===== src/rtl/apb_timer_slave.sv =====
// APB slave with a 32-bit down-counting timer (CTRL/LOAD/VALUE/INT) and a level interrupt.
// Optional ACCESS-phase wait states are compiled in with the APB_SLV_WAIT_EN macro.
module apb_timer_slave #(
    parameter int unsigned ADDRWIDTH   = 16,
    parameter int unsigned DATAWIDTH   = 32,
    parameter int unsigned WAIT_STATES = 2
) (
    input  logic                 hclk_i,
    input  logic                 hresetn_i,
    input  logic                 pclken_i,
    input  logic                 psel_i,
    input  logic                 penable_i,
    input  logic [ADDRWIDTH-1:0] paddr_i,
    input  logic                 pwrite_i,
    input  logic [DATAWIDTH-1:0] pwdata_i,
    output logic [DATAWIDTH-1:0] prdata_o,
    output logic                 pready_o,
    output logic                 pslverr_o,
    output logic                 timerint_o
);

    localparam logic [1:0] StIdle   = 2'd0;
    localparam logic [1:0] StSetup  = 2'd1;
    localparam logic [1:0] StAccess = 2'd2;

    localparam logic [1:0] AddrCtrl  = 2'd0;
    localparam logic [1:0] AddrLoad  = 2'd1;
    localparam logic [1:0] AddrValue = 2'd2;
    localparam logic [1:0] AddrInt   = 2'd3;

`ifdef APB_SLV_WAIT_EN
    localparam logic [3:0] WaitLoad = 4'(WAIT_STATES);
`else
    logic unused_wait_cfg;
    assign unused_wait_cfg = ^(32'(WAIT_STATES));
`endif

    logic [1:0]           state_q, state_d;
    logic [DATAWIDTH-1:0] prdata_q, prdata_d;
    logic                 pready_q, pready_d;
    logic                 pslverr_q, pslverr_d;
    logic                 err_q, err_d;
`ifdef APB_SLV_WAIT_EN
    logic [3:0]           wait_cnt_q, wait_cnt_d;
`endif

    logic [2:0]           ctrl_q, ctrl_d;
    logic [DATAWIDTH-1:0] load_q, load_d;
    logic [DATAWIDTH-1:0] value_q, value_d;
    logic                 intstat_q, intstat_d;

    logic                 setup_s;
    logic                 access_s;
    logic                 err_s;
    logic                 wr_commit_s;
    logic                 wr_ctrl_s;
    logic                 wr_load_s;
    logic                 wr_int_s;
    logic                 int_set_s;
    logic [DATAWIDTH-1:0] rdata_s;

    assign setup_s  = psel_i & ~penable_i;
    // An access phase only counts if a setup phase was tracked before it.
    assign access_s = psel_i & penable_i & ((state_q == StSetup) | (state_q == StAccess));

    assign err_s = (paddr_i[ADDRWIDTH-1:4] != '0) | (paddr_i[1:0] != 2'b00) |
                   (pwrite_i & (paddr_i[3:2] == AddrValue));

    assign wr_commit_s = pclken_i & access_s & pready_q & pwrite_i & ~err_q;
    assign wr_ctrl_s   = wr_commit_s & (paddr_i[3:2] == AddrCtrl);
    assign wr_load_s   = wr_commit_s & (paddr_i[3:2] == AddrLoad);
    assign wr_int_s    = wr_commit_s & (paddr_i[3:2] == AddrInt);

    always_comb begin
        rdata_s = '0;
        case (paddr_i[3:2])
            AddrCtrl:  rdata_s = {{(DATAWIDTH-3){1'b0}}, ctrl_q};
            AddrLoad:  rdata_s = load_q;
            AddrValue: rdata_s = value_q;
            AddrInt:   rdata_s = {{(DATAWIDTH-1){1'b0}}, intstat_q};
            default:   rdata_s = '0;
        endcase
    end

    // Timer and register-file next state; a LOAD write overrides the decrement.
    always_comb begin
        ctrl_d    = ctrl_q;
        load_d    = load_q;
        value_d   = value_q;
        intstat_d = intstat_q;
        int_set_s = 1'b0;
        if (pclken_i && ctrl_q[0]) begin
            if (value_q > DATAWIDTH'(1)) begin
                value_d = value_q - DATAWIDTH'(1);
            end else if (value_q == DATAWIDTH'(1)) begin
                int_set_s = 1'b1;
                value_d   = ctrl_q[2] ? load_q : '0;
            end
        end
        if (wr_ctrl_s) begin
            ctrl_d = pwdata_i[2:0];
        end
        if (wr_load_s) begin
            load_d  = pwdata_i;
            value_d = pwdata_i;
        end
        if (wr_int_s && pwdata_i[0]) begin
            intstat_d = 1'b0;
        end
        if (int_set_s) begin
            intstat_d = 1'b1;
        end
    end

    // APB handshake: PRDATA/PREADY/PSLVERR are registered for the following bus cycle.
    always_comb begin
        state_d   = state_q;
        prdata_d  = prdata_q;
        pready_d  = pready_q;
        pslverr_d = pslverr_q;
        err_d     = err_q;
`ifdef APB_SLV_WAIT_EN
        wait_cnt_d = wait_cnt_q;
`endif
        if (pclken_i) begin
            if (setup_s) begin
                state_d  = StSetup;
                err_d    = err_s;
                prdata_d = (!pwrite_i && !err_s) ? rdata_s : '0;
`ifdef APB_SLV_WAIT_EN
                wait_cnt_d = WaitLoad;
                pready_d   = (WaitLoad == 4'd0);
                pslverr_d  = err_s & (WaitLoad == 4'd0);
`else
                pready_d  = 1'b1;
                pslverr_d = err_s;
`endif
            end else if (access_s) begin
                if (pready_q) begin
                    state_d   = StIdle;
                    pready_d  = 1'b1;
                    pslverr_d = 1'b0;
                end else begin
                    state_d = StAccess;
                    if (!pwrite_i && !err_q) begin
                        prdata_d = rdata_s;
                    end
`ifdef APB_SLV_WAIT_EN
                    wait_cnt_d = wait_cnt_q - 4'd1;
                    if (wait_cnt_q == 4'd1) begin
                        pready_d  = 1'b1;
                        pslverr_d = err_q;
                    end
`endif
                end
            end else begin
                // Idle, or PSEL dropped mid-transfer: abandon without committing.
                state_d   = StIdle;
                pready_d  = 1'b1;
                pslverr_d = 1'b0;
            end
        end
    end

    always_ff @(posedge hclk_i or negedge hresetn_i) begin
        if (!hresetn_i) begin
            state_q   <= StIdle;
            prdata_q  <= '0;
            pready_q  <= 1'b1;
            pslverr_q <= 1'b0;
            err_q     <= 1'b0;
            ctrl_q    <= '0;
            load_q    <= '0;
            value_q   <= '0;
            intstat_q <= 1'b0;
        end else begin
            state_q   <= state_d;
            prdata_q  <= prdata_d;
            pready_q  <= pready_d;
            pslverr_q <= pslverr_d;
            err_q     <= err_d;
            ctrl_q    <= ctrl_d;
            load_q    <= load_d;
            value_q   <= value_d;
            intstat_q <= intstat_d;
        end
    end

`ifdef APB_SLV_WAIT_EN
    always_ff @(posedge hclk_i or negedge hresetn_i) begin
        if (!hresetn_i) begin
            wait_cnt_q <= 4'd0;
        end else begin
            wait_cnt_q <= wait_cnt_d;
        end
    end
`endif

    assign prdata_o   = prdata_q;
    assign pready_o   = pready_q;
    assign pslverr_o  = pslverr_q;
    assign timerint_o = intstat_q & ctrl_q[1];

endmodule


===== config.mk =====
export PLATFORM = ihp-sg13g2
export DESIGN_NAME = apb_timer_slave
export DESIGN_NICKNAME = d
export VERILOG_FILES = /design/src/rtl/apb_timer_slave.sv
export SDC_FILE = /design/constraint.sdc
export NUM_CORES = 1
export LEC_CHECK = 0
export ABC_CLOCK_PERIOD_IN_PS = 2300
export BUFFER_PORTS_ARGS = -buffer_cell sg13g2_buf_2
export CORE_ASPECT_RATIO = 0.6
export CORE_MARGIN = 20
export CORE_UTILIZATION = 30
export DETAILED_ROUTE_END_ITERATION = 7
export RECOVER_POWER = 25
export SLEW_MARGIN = 30
export SYNTH_ARGS = -nofsm -noshare
export SYNTH_HDL_FRONTEND = slang
export SYNTH_SLANG_ARGS = --single-unit

===== constraint.sdc =====
create_clock -name hclk_i -period 2.3 [get_ports hclk_i]
set_clock_uncertainty 0.05 [all_clocks]
set_input_delay 0.46 -clock hclk_i [delete_from_list [all_inputs] [get_ports hclk_i]]
set_output_delay 0.46 -clock hclk_i [all_outputs]
set_load 0.005 [all_outputs]

* Word-level counts from Yosys, hierarchy flattened
Index checks and enable logic that the tools add are counted.
** Cells by class
- Add/subtract/negate cells :: 1
- $lt $le $gt $ge :: 1
- Equality and inequality tests :: 8
- Multiplexer cells :: 25
- Bitwise operators :: 17
- Reductions and logical operators :: 19
** Operator list (count)
- $mux 32 :: 10
- $pmux 32 s4 :: 1
- $eq 32x1->1 const B :: 1
- $gt 32x1->1 const B :: 1
- $sub 32x1->32 const B :: 1
- $and 1x1->1 :: 12
- $reduce_bool 12->1 :: 1
- $mux 1 :: 11
- $reduce_bool 2->1 :: 5
- $eq 2x2->1 const B :: 3
- $mux 2 :: 3
- $reduce_and 2->1 :: 3
- $eq 2x1->1 const B :: 2
- $logic_and 1x1->1 :: 4
- $reduce_and 4->1 :: 1
- $logic_not 1->1 :: 3
- $ne 3x3->1 const B :: 1
- $or 1x1->1 :: 3
- $reduce_bool 3->1 :: 1
- $logic_not 2->1 :: 1
- $ne 2x1->1 const B :: 1
- $not 1->1 :: 2
** Word-level totals
- Register bits :: 105
- Output and inout port bits :: 35

* Longest topological paths before layout
Gate-level depths: netlist of the first run.
- Depth after elaboration :: 11
- Depth in mapped cells :: 10
- Mapped depth without buffers :: 6

* Worst setup path after synthesis of the first run
Ideal clock, no wire load.
- Kind :: input -> register
- Start :: input pclken_i
- End :: register load_q[23]
- Setup time :: 0.122 ns
- Data arrival time :: 1.488 ns
- Required time :: 2.128 ns
- Setup slack :: 0.641 ns
- Stages on the path :: 7
- Cells stage by stage :: buf_2 > nor2b_1 > nand4_1 > nor3_2 > buf_2 > buf_2 > mux2_1
** Between the ends
- Cells in the longest elaborated chain, start to end :: 5
** Ends and longest elaborated chain
- start: declaration :: RTL line 10 : input logic pclken_i,
- $and 1x1->1 (4 in a row) :: RTL line 69 : assign wr_commit_s = pclken_i & access_s & pready_q & pwrite_i & ~err_q;
- $and 1x1->1 :: RTL line 71 : assign wr_load_s = wr_commit_s & (paddr_i[3:2] == AddrLoad);
- end signal: assignment :: RTL line 183 : load_q <= load_d;
- end: declaration :: RTL line 48 : logic [DATAWIDTH-1:0] load_q, load_d;
No other way between the ends.
A chain may end at the register's enable or synchronous reset.

* Worst setup path in the final report of the first run
- Start :: register value_q[12]
- End :: register value_q[4]
** Between the ends
- Cells in the longest elaborated chain, start to end :: 4
- Elaborated cells between the ends (all ways) :: 7
- Classes of those cells :: 1 x order compare; 1 x eq/ne; 3 x mux; 2 x reduce/logical
** Ends and longest elaborated chain
- start: declaration :: RTL line 49 : logic [DATAWIDTH-1:0] value_q, value_d;
- start signal: assignment :: RTL line 184 : value_q <= value_d;
- $gt 32x1->1 :: RTL line 93 : if (value_q > DATAWIDTH'(1)) begin
- $mux 32 :: RTL line 93
- $mux 32 :: RTL line 92 : if (pclken_i && ctrl_q[0]) begin
- $mux 32 :: RTL line 103 : if (wr_load_s) begin
Several ways; a longest one is shown, not always the timed one. The select of a mux whose other input is x is not followed.

==> qor.yml, run 1 <==
status: "complete, but fails checks"
violations: "fanout limit"
tightest_slew_ps: 408
final_common_cell: "dfrbpq_1"
use_metal4_pct: 0
synth_ff_type: "dfrbpq_1"
syn-instance-count: 638
pwr-share-clk_pct: 29.6
fin_nets: 810
hold_end: "prdata_o[25]"
first_global_vias: 5586
clk_pin_slew_worst_paths_ps: 30
fin_crit_ps: 1920
via_per_inst: 6.70
cap_violations: 0
cts_tree: "done"
antenna_cells: 0
dr.pass1.iters: 4
leakagePower_uw: 1.42
regToRegSetupSlack_ps: 380
clock-sinks: 105
area_delta_synth_final_pct: 14.2
r2r_cells: 7
root_buffer: "buf_8"
swShare_pct: 23.0
io_pins: 89
setup_violations: 0
chipHeight_um: 185
place_inst: 737
htreeDepth: 4
vdd_drop_max_mv: 7.64
gp_congestion: 0.523
initial_core_util_pct: 31.1
nFillCells: 2194
wirelength_um: 26200
post-cts-setup-buffers: 0
overflow: 0
drv_fanout: 1
rsz0062_at_grt: "no"
r2r-start: "value_q[12]"
final_area_um2: 12000
yosys_register_bits: 105
p_seq_share_pct: 54.4
core_region_area_um2: 33800
place_area_um2: 11200
cp-start-kind: "flip-flop"
combPwrFrac_pct: 16.0
switching_power_uw: 1250
crit_path_end_kind: "flip-flop"
max_freq_mhz: 521
post_cts_resized: 0
synth_cell_types: 36
metal2_usage_pct: 13.6
critPathTopFamily: "simple AND/OR/NAND/NOR gates"
min_delay_path_depth: 2
die_w_um: 282
cts_made_buffers: 17
utilization_pct: 35.6
drt_iter0_markers: 246
clk_path_buf_depth: 2
tns_ps: 0
cp_cell_sequence: "nor4_2 -> and4_1 -> and2_1 -> buf_1 -> nand3_1 -> o21ai_1 -> a21o_1"
slew_headroom_pct: 83.7
multiInputGateArea_um2: 4550
maxSlewViolCount: 0
crit_arrival_ps: 2060
power.total_uw: 5400
hp-start: "prdata_o[25]"
post-dp-hpwl_um: 21100
yosys_warnings: 1
cp.required_ps: 2440
seq_area_um2: 5140
grt_start_max_net_pins: 17
critPathSlowestCell: "nor4_2"
crit_buf_inv: 1
stdcell_count: 761
antenna_found_initial: 0
cts_hold_buf: 0
die_area_um2: 52100
syn_nets: 692
hold_viol_final: 0
critPathMaxFanout: 8
critPathKind: "reg2reg"
drc_errors: 0
max_stage_delay_ps: 360
ant_nets: 0
grt_pass1_wl_um: 39300
tap_cells: 0
power_density_nw_per_um2: 450
busiest_layer: "Metal2"
synth_area_um2: 10500
grt_use_metal3_pct: 12.9
clk_latency_ps: 300
r2r-end: "value_q[4]"
port_buffers: 88
wl_per_cell_um: 34.4
fp-row-count: 37
synth.avg_cell_area_um2: 16.5
vias: 5098
drive_above_1_share_pct: 17.1
grt_use_total_pct: 6.64
power.internal_uw: 4160
layout_common_cells: "dfrbpq_1, o21ai_1, buf_2"
yosysSeqAreaShare_pct: 48.9
min_period_over_period_pct: 83.5
min_path_type: "reg2reg"
[power groups by stage]
| stage | sequential (uW) | combinational, uW | clock [uW] |
|---|---|---|---|
| after floorplan | 2860 | 706 | 0 |
| after global placement | 2950 | 834 | 0 |
| after detailed placement | 2960 | 839 | 0 |
| after CTS | 2930 | 844 | 1620 |
| after global routing | 2960 | 936 | 1690 |
| final | 2940 | 866 | 1600 |
[logic make-up after synthesis]
kind of cell,share of synthesized area (%)
multiplexers,3.81
AO/OA/AOI/OAI,19.2
XOR/XNOR,0.552
flip-flops,48.9
buffers and inverters,7.80
AND/OR/NAND/NOR,19.7
[area by class of cell]
class	instances	area share [%]
timing repair buffer	163	11.5
multi-input combinational	442	37.9
sequential	105	42.8
clock inverter	7	0.317
inverter	27	1.22
clock buffer	17	6.24
[sequential cells by signal (all words and copies together), names as in the netlist]
name       count
intstat_q      1
load_q        32
state_q        2
value_q       32
ctrl_q         3
err_q          1
prdata_o      32
pslverr_o      1
pready_o       1
[synth_stat cells, types with 6 or more instances]
cell type  number  area share [%]
nand4_1         7            0.72
buf_1          28             1.9
nand3_1        20             1.7
buf_2          23             2.0
nor3_1         14             1.2
and2_1         18             1.6
buf_8           8             1.8
a21o_1         12             1.4
a221oi_1       10             1.4
nor2b_1        14             1.2
dfrbpq_1      105              49
nor2_1         15             1.0
or4_1           6            0.83
nor4_1         13             1.3
a22oi_1        56             5.8
a21oi_1        16             1.4
nand2_1        77             5.3
inv_1          27             1.4
nor4_2          9             1.9
o21ai_1       104             9.0
mux2_1         20             3.5
[worst reg2reg max path: cells and delay by family, from the launching register on]
kind	cells	stage delay [ps]
buffers and inverters	1	220
DFF	1	240
and+or+nand+nor	4	1100
AOI/OAI and AO/OA	2	190
[through the flow]
step | hold slack [ps] | setup WS [ps]
6_report | 230 | 379
5_1_grt | 245 | 292
4_1_cts | 234 | 418
3_5_place_dp | 225 | 367
3_3_place_gp | 223 | 386
2_1_floorplan | 220 | 641
[layer usage]
metal   vias to the layer above  wire length (um)
Metal2                     2400             11800
Metal5                        -                 0
Metal1                     2613                 -
Metal3                       83             14100
Metal4                        2               362
[worst max path at each step]
stage	from	end	slack [ps]	cells after the start
floorplan	pclken_i	load_q[23]	640	7
global placement	pwrite_i	value_q[7]	390	10
detailed placement	penable_i	prdata_o[14]	370	9
CTS	value_q[25]	value_q[14]	420	6
global route	value_q[25]	value_q[19]	290	7
finish	value_q[12]	value_q[4]	380	7
No activity file was read; power rests on OpenSTA's default activity.
==> inputs of run 2 (changes only) <==
--- a/config.mk
+++ b/config.mk
@@ -5,7 +5,7 @@
 export SDC_FILE = /design/constraint.sdc
 export NUM_CORES = 1
 export LEC_CHECK = 0
-export ABC_CLOCK_PERIOD_IN_PS = 2300
+export ABC_CLOCK_PERIOD_IN_PS = 1700
 export BUFFER_PORTS_ARGS = -buffer_cell sg13g2_buf_2
 export CORE_ASPECT_RATIO = 0.6
 export CORE_MARGIN = 20
==> constraint.sdc (replaced) <==
create_clock -name hclk_i -period 1.7 [get_ports hclk_i]
set_clock_uncertainty 0.05 [all_clocks]
set_input_delay 0.34 -clock hclk_i [delete_from_list [all_inputs] [get_ports hclk_i]]
set_output_delay 0.34 -clock hclk_i [all_outputs]
set_load 0.005 [all_outputs]
==> run 2 against run 1 <==
Effect of this change: the run still ends with fanout limit unresolved; die area unchanged; hold slack worse by 52 ps; sequential power grew 33%; critical path depth shrank 1; largest cell class unchanged; count of clock-buffer cells in the layout unchanged; critical endpoint is now value_q[11]; largest power group unchanged.
==> qor.yml, run 2 (synthesis gave the netlist of run 1 again) <==
maxSlewViolCount: 0  # unchanged
io_pins: 89  # unchanged
core_region_area_um2: 33800  # unchanged
first_global_vias: 5764  # +3.2%
initial_core_util_pct: 31.1  # unchanged
wl_per_cell_um: 33.0  # -4.0%
power_density_nw_per_um2: 589  # +31%
dr.pass1.iters: 4  # unchanged
vias: 5227  # +2.5%
crit_path_end_kind: "flip-flop"
clk_latency_ps: 300  # about the same
violations: "fanout limit"
antenna_found_initial: 0  # unchanged
cp_cell_sequence: "nor4_2 -> and4_1 -> buf_1 -> and4_1 -> a22oi_1 -> o21ai_1"
clock-sinks: 105  # unchanged
grt_pass1_wl_um: 40400  # +2.8%
via_per_inst: 6.40  # -4.5%
cp.required_ps: 1800  # -640 ps
combPwrFrac_pct: 18.2  # +2.2 points
cp-start-kind: "flip-flop"
pwr-share-clk_pct: 29.3  # -0.3 points
fin_nets: 866  # +6.9%
ant_nets: 0  # unchanged
cap_violations: 0  # unchanged
htreeDepth: 4  # unchanged
critPathTopFamily: "simple AND/OR/NAND/NOR gates"
rsz0062_at_grt: "no"
status: "complete, but fails checks"
tightest_slew_ps: 300  # -109 ps
root_buffer: "buf_8"
crit_buf_inv: 1  # unchanged
die_area_um2: 52100  # unchanged
clk_pin_slew_worst_paths_ps: 30  # about the same
layout_common_cells: "dfrbpq_1, buf_2, o21ai_1"
cts_made_buffers: 17  # unchanged
antenna_cells: 0  # unchanged
post-dp-hpwl_um: 22000  # +4.2%
fp-row-count: 37  # unchanged
port_buffers: 88  # unchanged
swShare_pct: 23.2  # +0.16 points
max_freq_mhz: 616  # +18%
area_delta_synth_final_pct: 19.9
crit_arrival_ps: 1730  # -330 ps
drt_iter0_markers: 209  # -15%
drc_errors: 0  # unchanged
grt_start_max_net_pins: 17  # unchanged
critPathSlowestCell: "and4_1"
gp_congestion: 0.520  # -0.61%
wirelength_um: 27000  # +3.0%
grt_use_total_pct: 6.85  # +0.21 points
chipHeight_um: 185  # unchanged
crit_path_frequent_cell: "and4_1"
overflow: 0  # unchanged
power.total_uw: 7430  # +37%
fin_crit_ps: 1620  # -296 ps
die_w_um: 282  # unchanged
cts_hold_buf: 0  # unchanged
tap_cells: 0  # unchanged
power.internal_uw: 5700  # +37%
hold_viol_final: 0  # unchanged
critPathKind: "reg2reg"
vdd_drop_max_mv: 5.68  # -26%
drv_fanout: 1  # unchanged
p_seq_share_pct: 52.6  # -1.8 points
max_stage_delay_ps: 290  # -70 ps
switching_power_uw: 1720  # +38%
leakagePower_uw: 1.40  # -1.4%
cts_tree: "done"
critPathMaxFanout: 8  # unchanged
slew_headroom_pct: 88.1  # +4.3 points
drive_above_1_share_pct: 19.2  # +2.1 points
setup_violations: 0  # unchanged
clk_path_buf_depth: 2  # unchanged
min_path_type: "in2reg"
min_period_over_period_pct: 95.6  # +12 points
tns_ps: 0  # unchanged
-- run 2: cell types whose count changed in the layout (fill, tap and decap cells not counted) --
cell and delta:
nor4_2 +2, buf_2 +14, buf_1 +31, buf_4 +4
buf_8 +7, nor4_1 -2
-- run 2: path summary, 6_finish.rpt --
kind / start / end / slack (ps) / depth (start not counted)
min: pwdata_i[10] / load_q[10] / 180 / 3
max in group asynchronous: hresetn_i / value_q[6] / 720 / 3
max reg2reg: value_q[30] / value_q[11] / 80 / 6
min reg2reg: prdata_o[28] / prdata_o[28] / 230 / 2
max: value_q[30] / value_q[11] / 80 / 6
min in group asynchronous: hresetn_i / load_q[12] / 300 / 1
-- run 2: stage by stage --
stage	cell area, um2	util [%]	cells	hold WS, ps	setup WS [ps]
CTS	12600	37.3	816	158	6.32
global route	12600	37.3	817	167	3.92
global placement	11800	35.0	792	222	-46.7
finish	12600	37.3	817	178	75.3
detailed placement	11800	35.0	792	226	5.83
floorplan	10500	-	638	220	161
-- run 2: worst register-to-register path, stage delays in order (launching register included) --
cell	delay, ps
dfrbpq_1	230
nor4_2	220
and4_1	290
buf_1	210
and4_1	270
a22oi_1	90
o21ai_1	120
-- run 2: what timing repair did --
action	4_1_cts	5_1_grt
setup buffers	0	1
resized for setup	1	1
pin swaps	0	2
endpoints found under the setup margin	2	11
hold endpoints to repair	0	0
cloned	0	0
-- run 2: power by group through the flow --
stage               Combinational [uW]  Sequential [uW]  Clock (uW)
global route                      1470             3920        2280
CTS                               1320             3900        2200
finish                            1350             3900        2170
global placement                  1300             3930           0
detailed placement                1320             3930           0
floorplan                          955             3870           0
-- run 2: layout make-up --
type / count / area [um2]
fill: 2138 / 21200
multi-input combinational: 442 / 4570
sequential: 105 / 5140
timing repair buffer: 219 / 1950
clock inverter: 7 / 38.1
inverter: 27 / 147
clock buffer: 17 / 749
-- run 2: per-layer routing --
layer	GRT usage (%)	up-vias	wire length, um
Metal5	0	-	0
Metal4	0	0	258
Metal3	13.4	65	14500
Metal2	13.9	2438	12300
Metal1	-	2724	-
==> inputs of run 3 (changes only) <==
--- a/config.mk
+++ b/config.mk
@@ -5,11 +5,12 @@
 export SDC_FILE = /design/constraint.sdc
 export NUM_CORES = 1
 export LEC_CHECK = 0
-export ABC_CLOCK_PERIOD_IN_PS = 1700
+export ABC_CLOCK_PERIOD_IN_PS = 2050
 export BUFFER_PORTS_ARGS = -buffer_cell sg13g2_buf_2
 export CORE_ASPECT_RATIO = 0.6
 export CORE_MARGIN = 20
 export CORE_UTILIZATION = 30
+export CTS_CLUSTER_DIAMETER = 60
 export DETAILED_ROUTE_END_ITERATION = 7
 export RECOVER_POWER = 25
 export SLEW_MARGIN = 30
==> constraint.sdc (replaced) <==
create_clock -name hclk_i -period 2.05 [get_ports hclk_i]
set_clock_uncertainty 0.05 [all_clocks]
set_input_delay 0.41 -clock hclk_i [delete_from_list [all_inputs] [get_ports hclk_i]]
set_output_delay 0.41 -clock hclk_i [all_outputs]
set_load 0.005 [all_outputs]
==> run 3 against run 2 <==
Effect of this change: the flow still finishes with violations (fanout limit); sequential share of layout area is 1.2 points higher; count of clock-buffer cells in the layout stayed put; maximum frequency is 12% lower; die area stayed put; non-clock buffer count is 28 lower; cell count is 3.4% lower; critical path depth is 2 higher; routed wire length is 1.3% lower; global-route usage is 0.12 points lower; worst setup slack better by 120 ps; core utilization is 1.1 points lower; clock power is 18% lower; critical endpoint is now value_q[26]; highest routed layer is now Metal5.
==> qor.yml, run 3 (synthesis gave the netlist of run 1 again) <==
status: "complete, but fails checks"
violations: "fanout limit"
metal2_length_um: 11500  # -6.5%
gp_congestion: 0.521  # +0.23%
cp.required_ps: 2190  # +390 ps
drc_errors: 0  # unchanged
final_common_cell: "dfrbpq_1"
cp-start-kind: "flip-flop"
critPathMaxFanout: 7  # -1
cts_hold_buf: 0  # unchanged
critPathKind: "reg2reg"
power.total_uw: 6080  # -18%
crit_arrival_ps: 1990  # +260 ps
routed-wl-metal3_um: 14500  # +0.54%
core_region_area_um2: 33800  # unchanged
die_area_um2: 52100  # unchanged
setup_violations: 0  # unchanged
crit_path_end_kind: "flip-flop"
post-cts-setup-buffers: 0  # unchanged
hold_viol_final: 0  # unchanged
fin_crit_ps: 1850  # +228 ps
vdd_drop_max_mv: 6.17  # +8.6%
cts_tree: "done"
grt_pass1_wl_um: 39700  # -1.9%
area_delta_synth_final_pct: 16.5
drv_fanout: 1  # unchanged
leakagePower_uw: 1.41  # +1.2%
grt_use_total_pct: 6.73  # -0.12 points
wl_per_cell_um: 33.7  # +2.2%
first_global_vias: 5638  # -2.2%
min_delay_path_depth: 3  # unchanged
r2r_cells: 8  # +2
maxSlewViolCount: 0  # unchanged
vias: 5283  # +1.1%
regToRegSetupSlack_ps: 200  # +120 ps
r2r-end: "value_q[26]"
utilization_pct: 36.3  # -1.1 points
port_buffers: 88  # unchanged
initial_core_util_pct: 31.1  # unchanged
via_per_inst: 6.70  # +4.7%
ant_nets: 0  # unchanged
cap_violations: 0  # unchanged
nFillCells: 2146  # +0.37%
slew_headroom_pct: 81.6  # -6.5 points
fin_nets: 838  # -3.2%
drt_iter0_markers: 254  # +22%
dr.pass1.iters: 4  # unchanged
r2r-start: "value_q[24]"
tns_ps: 0  # unchanged
htreeDepth: 4  # unchanged
chipHeight_um: 185  # unchanged
overflow: 0  # unchanged
clk_path_buf_depth: 2  # unchanged
antenna_found_initial: 0  # unchanged
hold_end: "load_q[15]"
root_buffer: "buf_8"
die_w_um: 282  # unchanged
power_density_nw_per_um2: 497  # -16%
hp-start: "pwdata_i[15]"
wirelength_um: 26600  # -1.3%
max_freq_mhz: 540  # -12%
rsz0062_at_grt: "no"
tightest_slew_ps: 463  # +163 ps
clk_latency_ps: 300  # about the same
clk_pin_slew_worst_paths_ps: 30  # about the same
layout_common_cells: "dfrbpq_1, o21ai_1, buf_2"
tap_cells: 0  # unchanged
io_pins: 89  # unchanged
drive_above_1_share_pct: 17.5  # -1.7 points
post_cts_resized: 0  # -1
wl_metal4_um: 559  # +120%
grt_start_max_net_pins: 17  # unchanged
fp-row-count: 37  # unchanged
hold_ws_ps: 226  # +48.4 ps
clock-sinks: 105  # unchanged
min_period_over_period_pct: 90.4  # -5.2 points
min_path_type: "in2reg"
post-dp-hpwl_um: 21400  # -3.0%
antenna_cells: 0  # unchanged
cts_made_buffers: 17  # unchanged
==> run 3: cell count changes in the layout (fill, tap and decap cells not counted) <==
| cell | previous run | this run |
|---|---|---|
| buf_1 | 99 | 88 |
| buf_2 | 105 | 98 |
| buf_4 | 8 | 3 |
| buf_8 | 8 | 3 |
| nor4_1 | 11 | 13 |
| nor4_2 | 11 | 9 |
==> run 3: worst max path at each step <==
stage | startpoint | end | slack, ps | cells after the start
after floorplan | pclken_i | load_q[23] | 440 | 7
after global placement | pwrite_i | value_q[1] | 240 | 9
after detailed placement | pwrite_i | value_q[1] | 210 | 9
after CTS | value_q[26] | value_q[26] | 260 | 8
after global routing | value_q[26] | value_q[26] | 70 | 8
final | value_q[24] | value_q[26] | 200 | 8
==> run 3: metal layers <==
metal,share of wire (%),up-vias,track usage (%)
Metal3,55,112,13.5
Metal5,0.26,-,0
Metal4,2.1,6,0
Metal2,43,2493,13.3
Metal1,-,2672,-
==> run 3: through the flow <==
step / area (um2) / cells / worst slack [ps]
2_1_floorplan: 10500 / 638 / 441
3_3_place_gp: 11500 / 765 / 240
3_5_place_dp: 11500 / 765 / 214
4_1_cts: 12300 / 789 / 256
5_1_grt: 12200 / 789 / 71.7
6_report: 12200 / 789 / 198
==> run 3: cell type report <==
cell class | count | area, um2 | area share [%]
Sequential cell | 105 | 5140 | 42.0
Multi-Input combinational cell | 442 | 4550 | 37.2
Timing Repair Buffer | 191 | 1620 | 13.2
Clock buffer | 17 | 749 | 6.12
Inverter | 27 | 147 | 1.20
Clock inverter | 7 | 38.1 | 0.311
==> run 3: power by group <==
part / total (uW) / switching [uW] / internal (uW)
registers: 3280 / 181 / 3100
clock network: 1790 / 614 / 1180
logic: 1010 / 608 / 403
total: 6080 / 1400 / 4680
==> run 3: worst max-delay path, stage by stage, from the launching register on <==
cell,delay (ps)
dfrbpq_1,250
nor4_1,310
nand4_1,370
o21ai_1,200
buf_2,160
nand2_1,130
buf_1,110
nand2_1,50
a21o_1,100
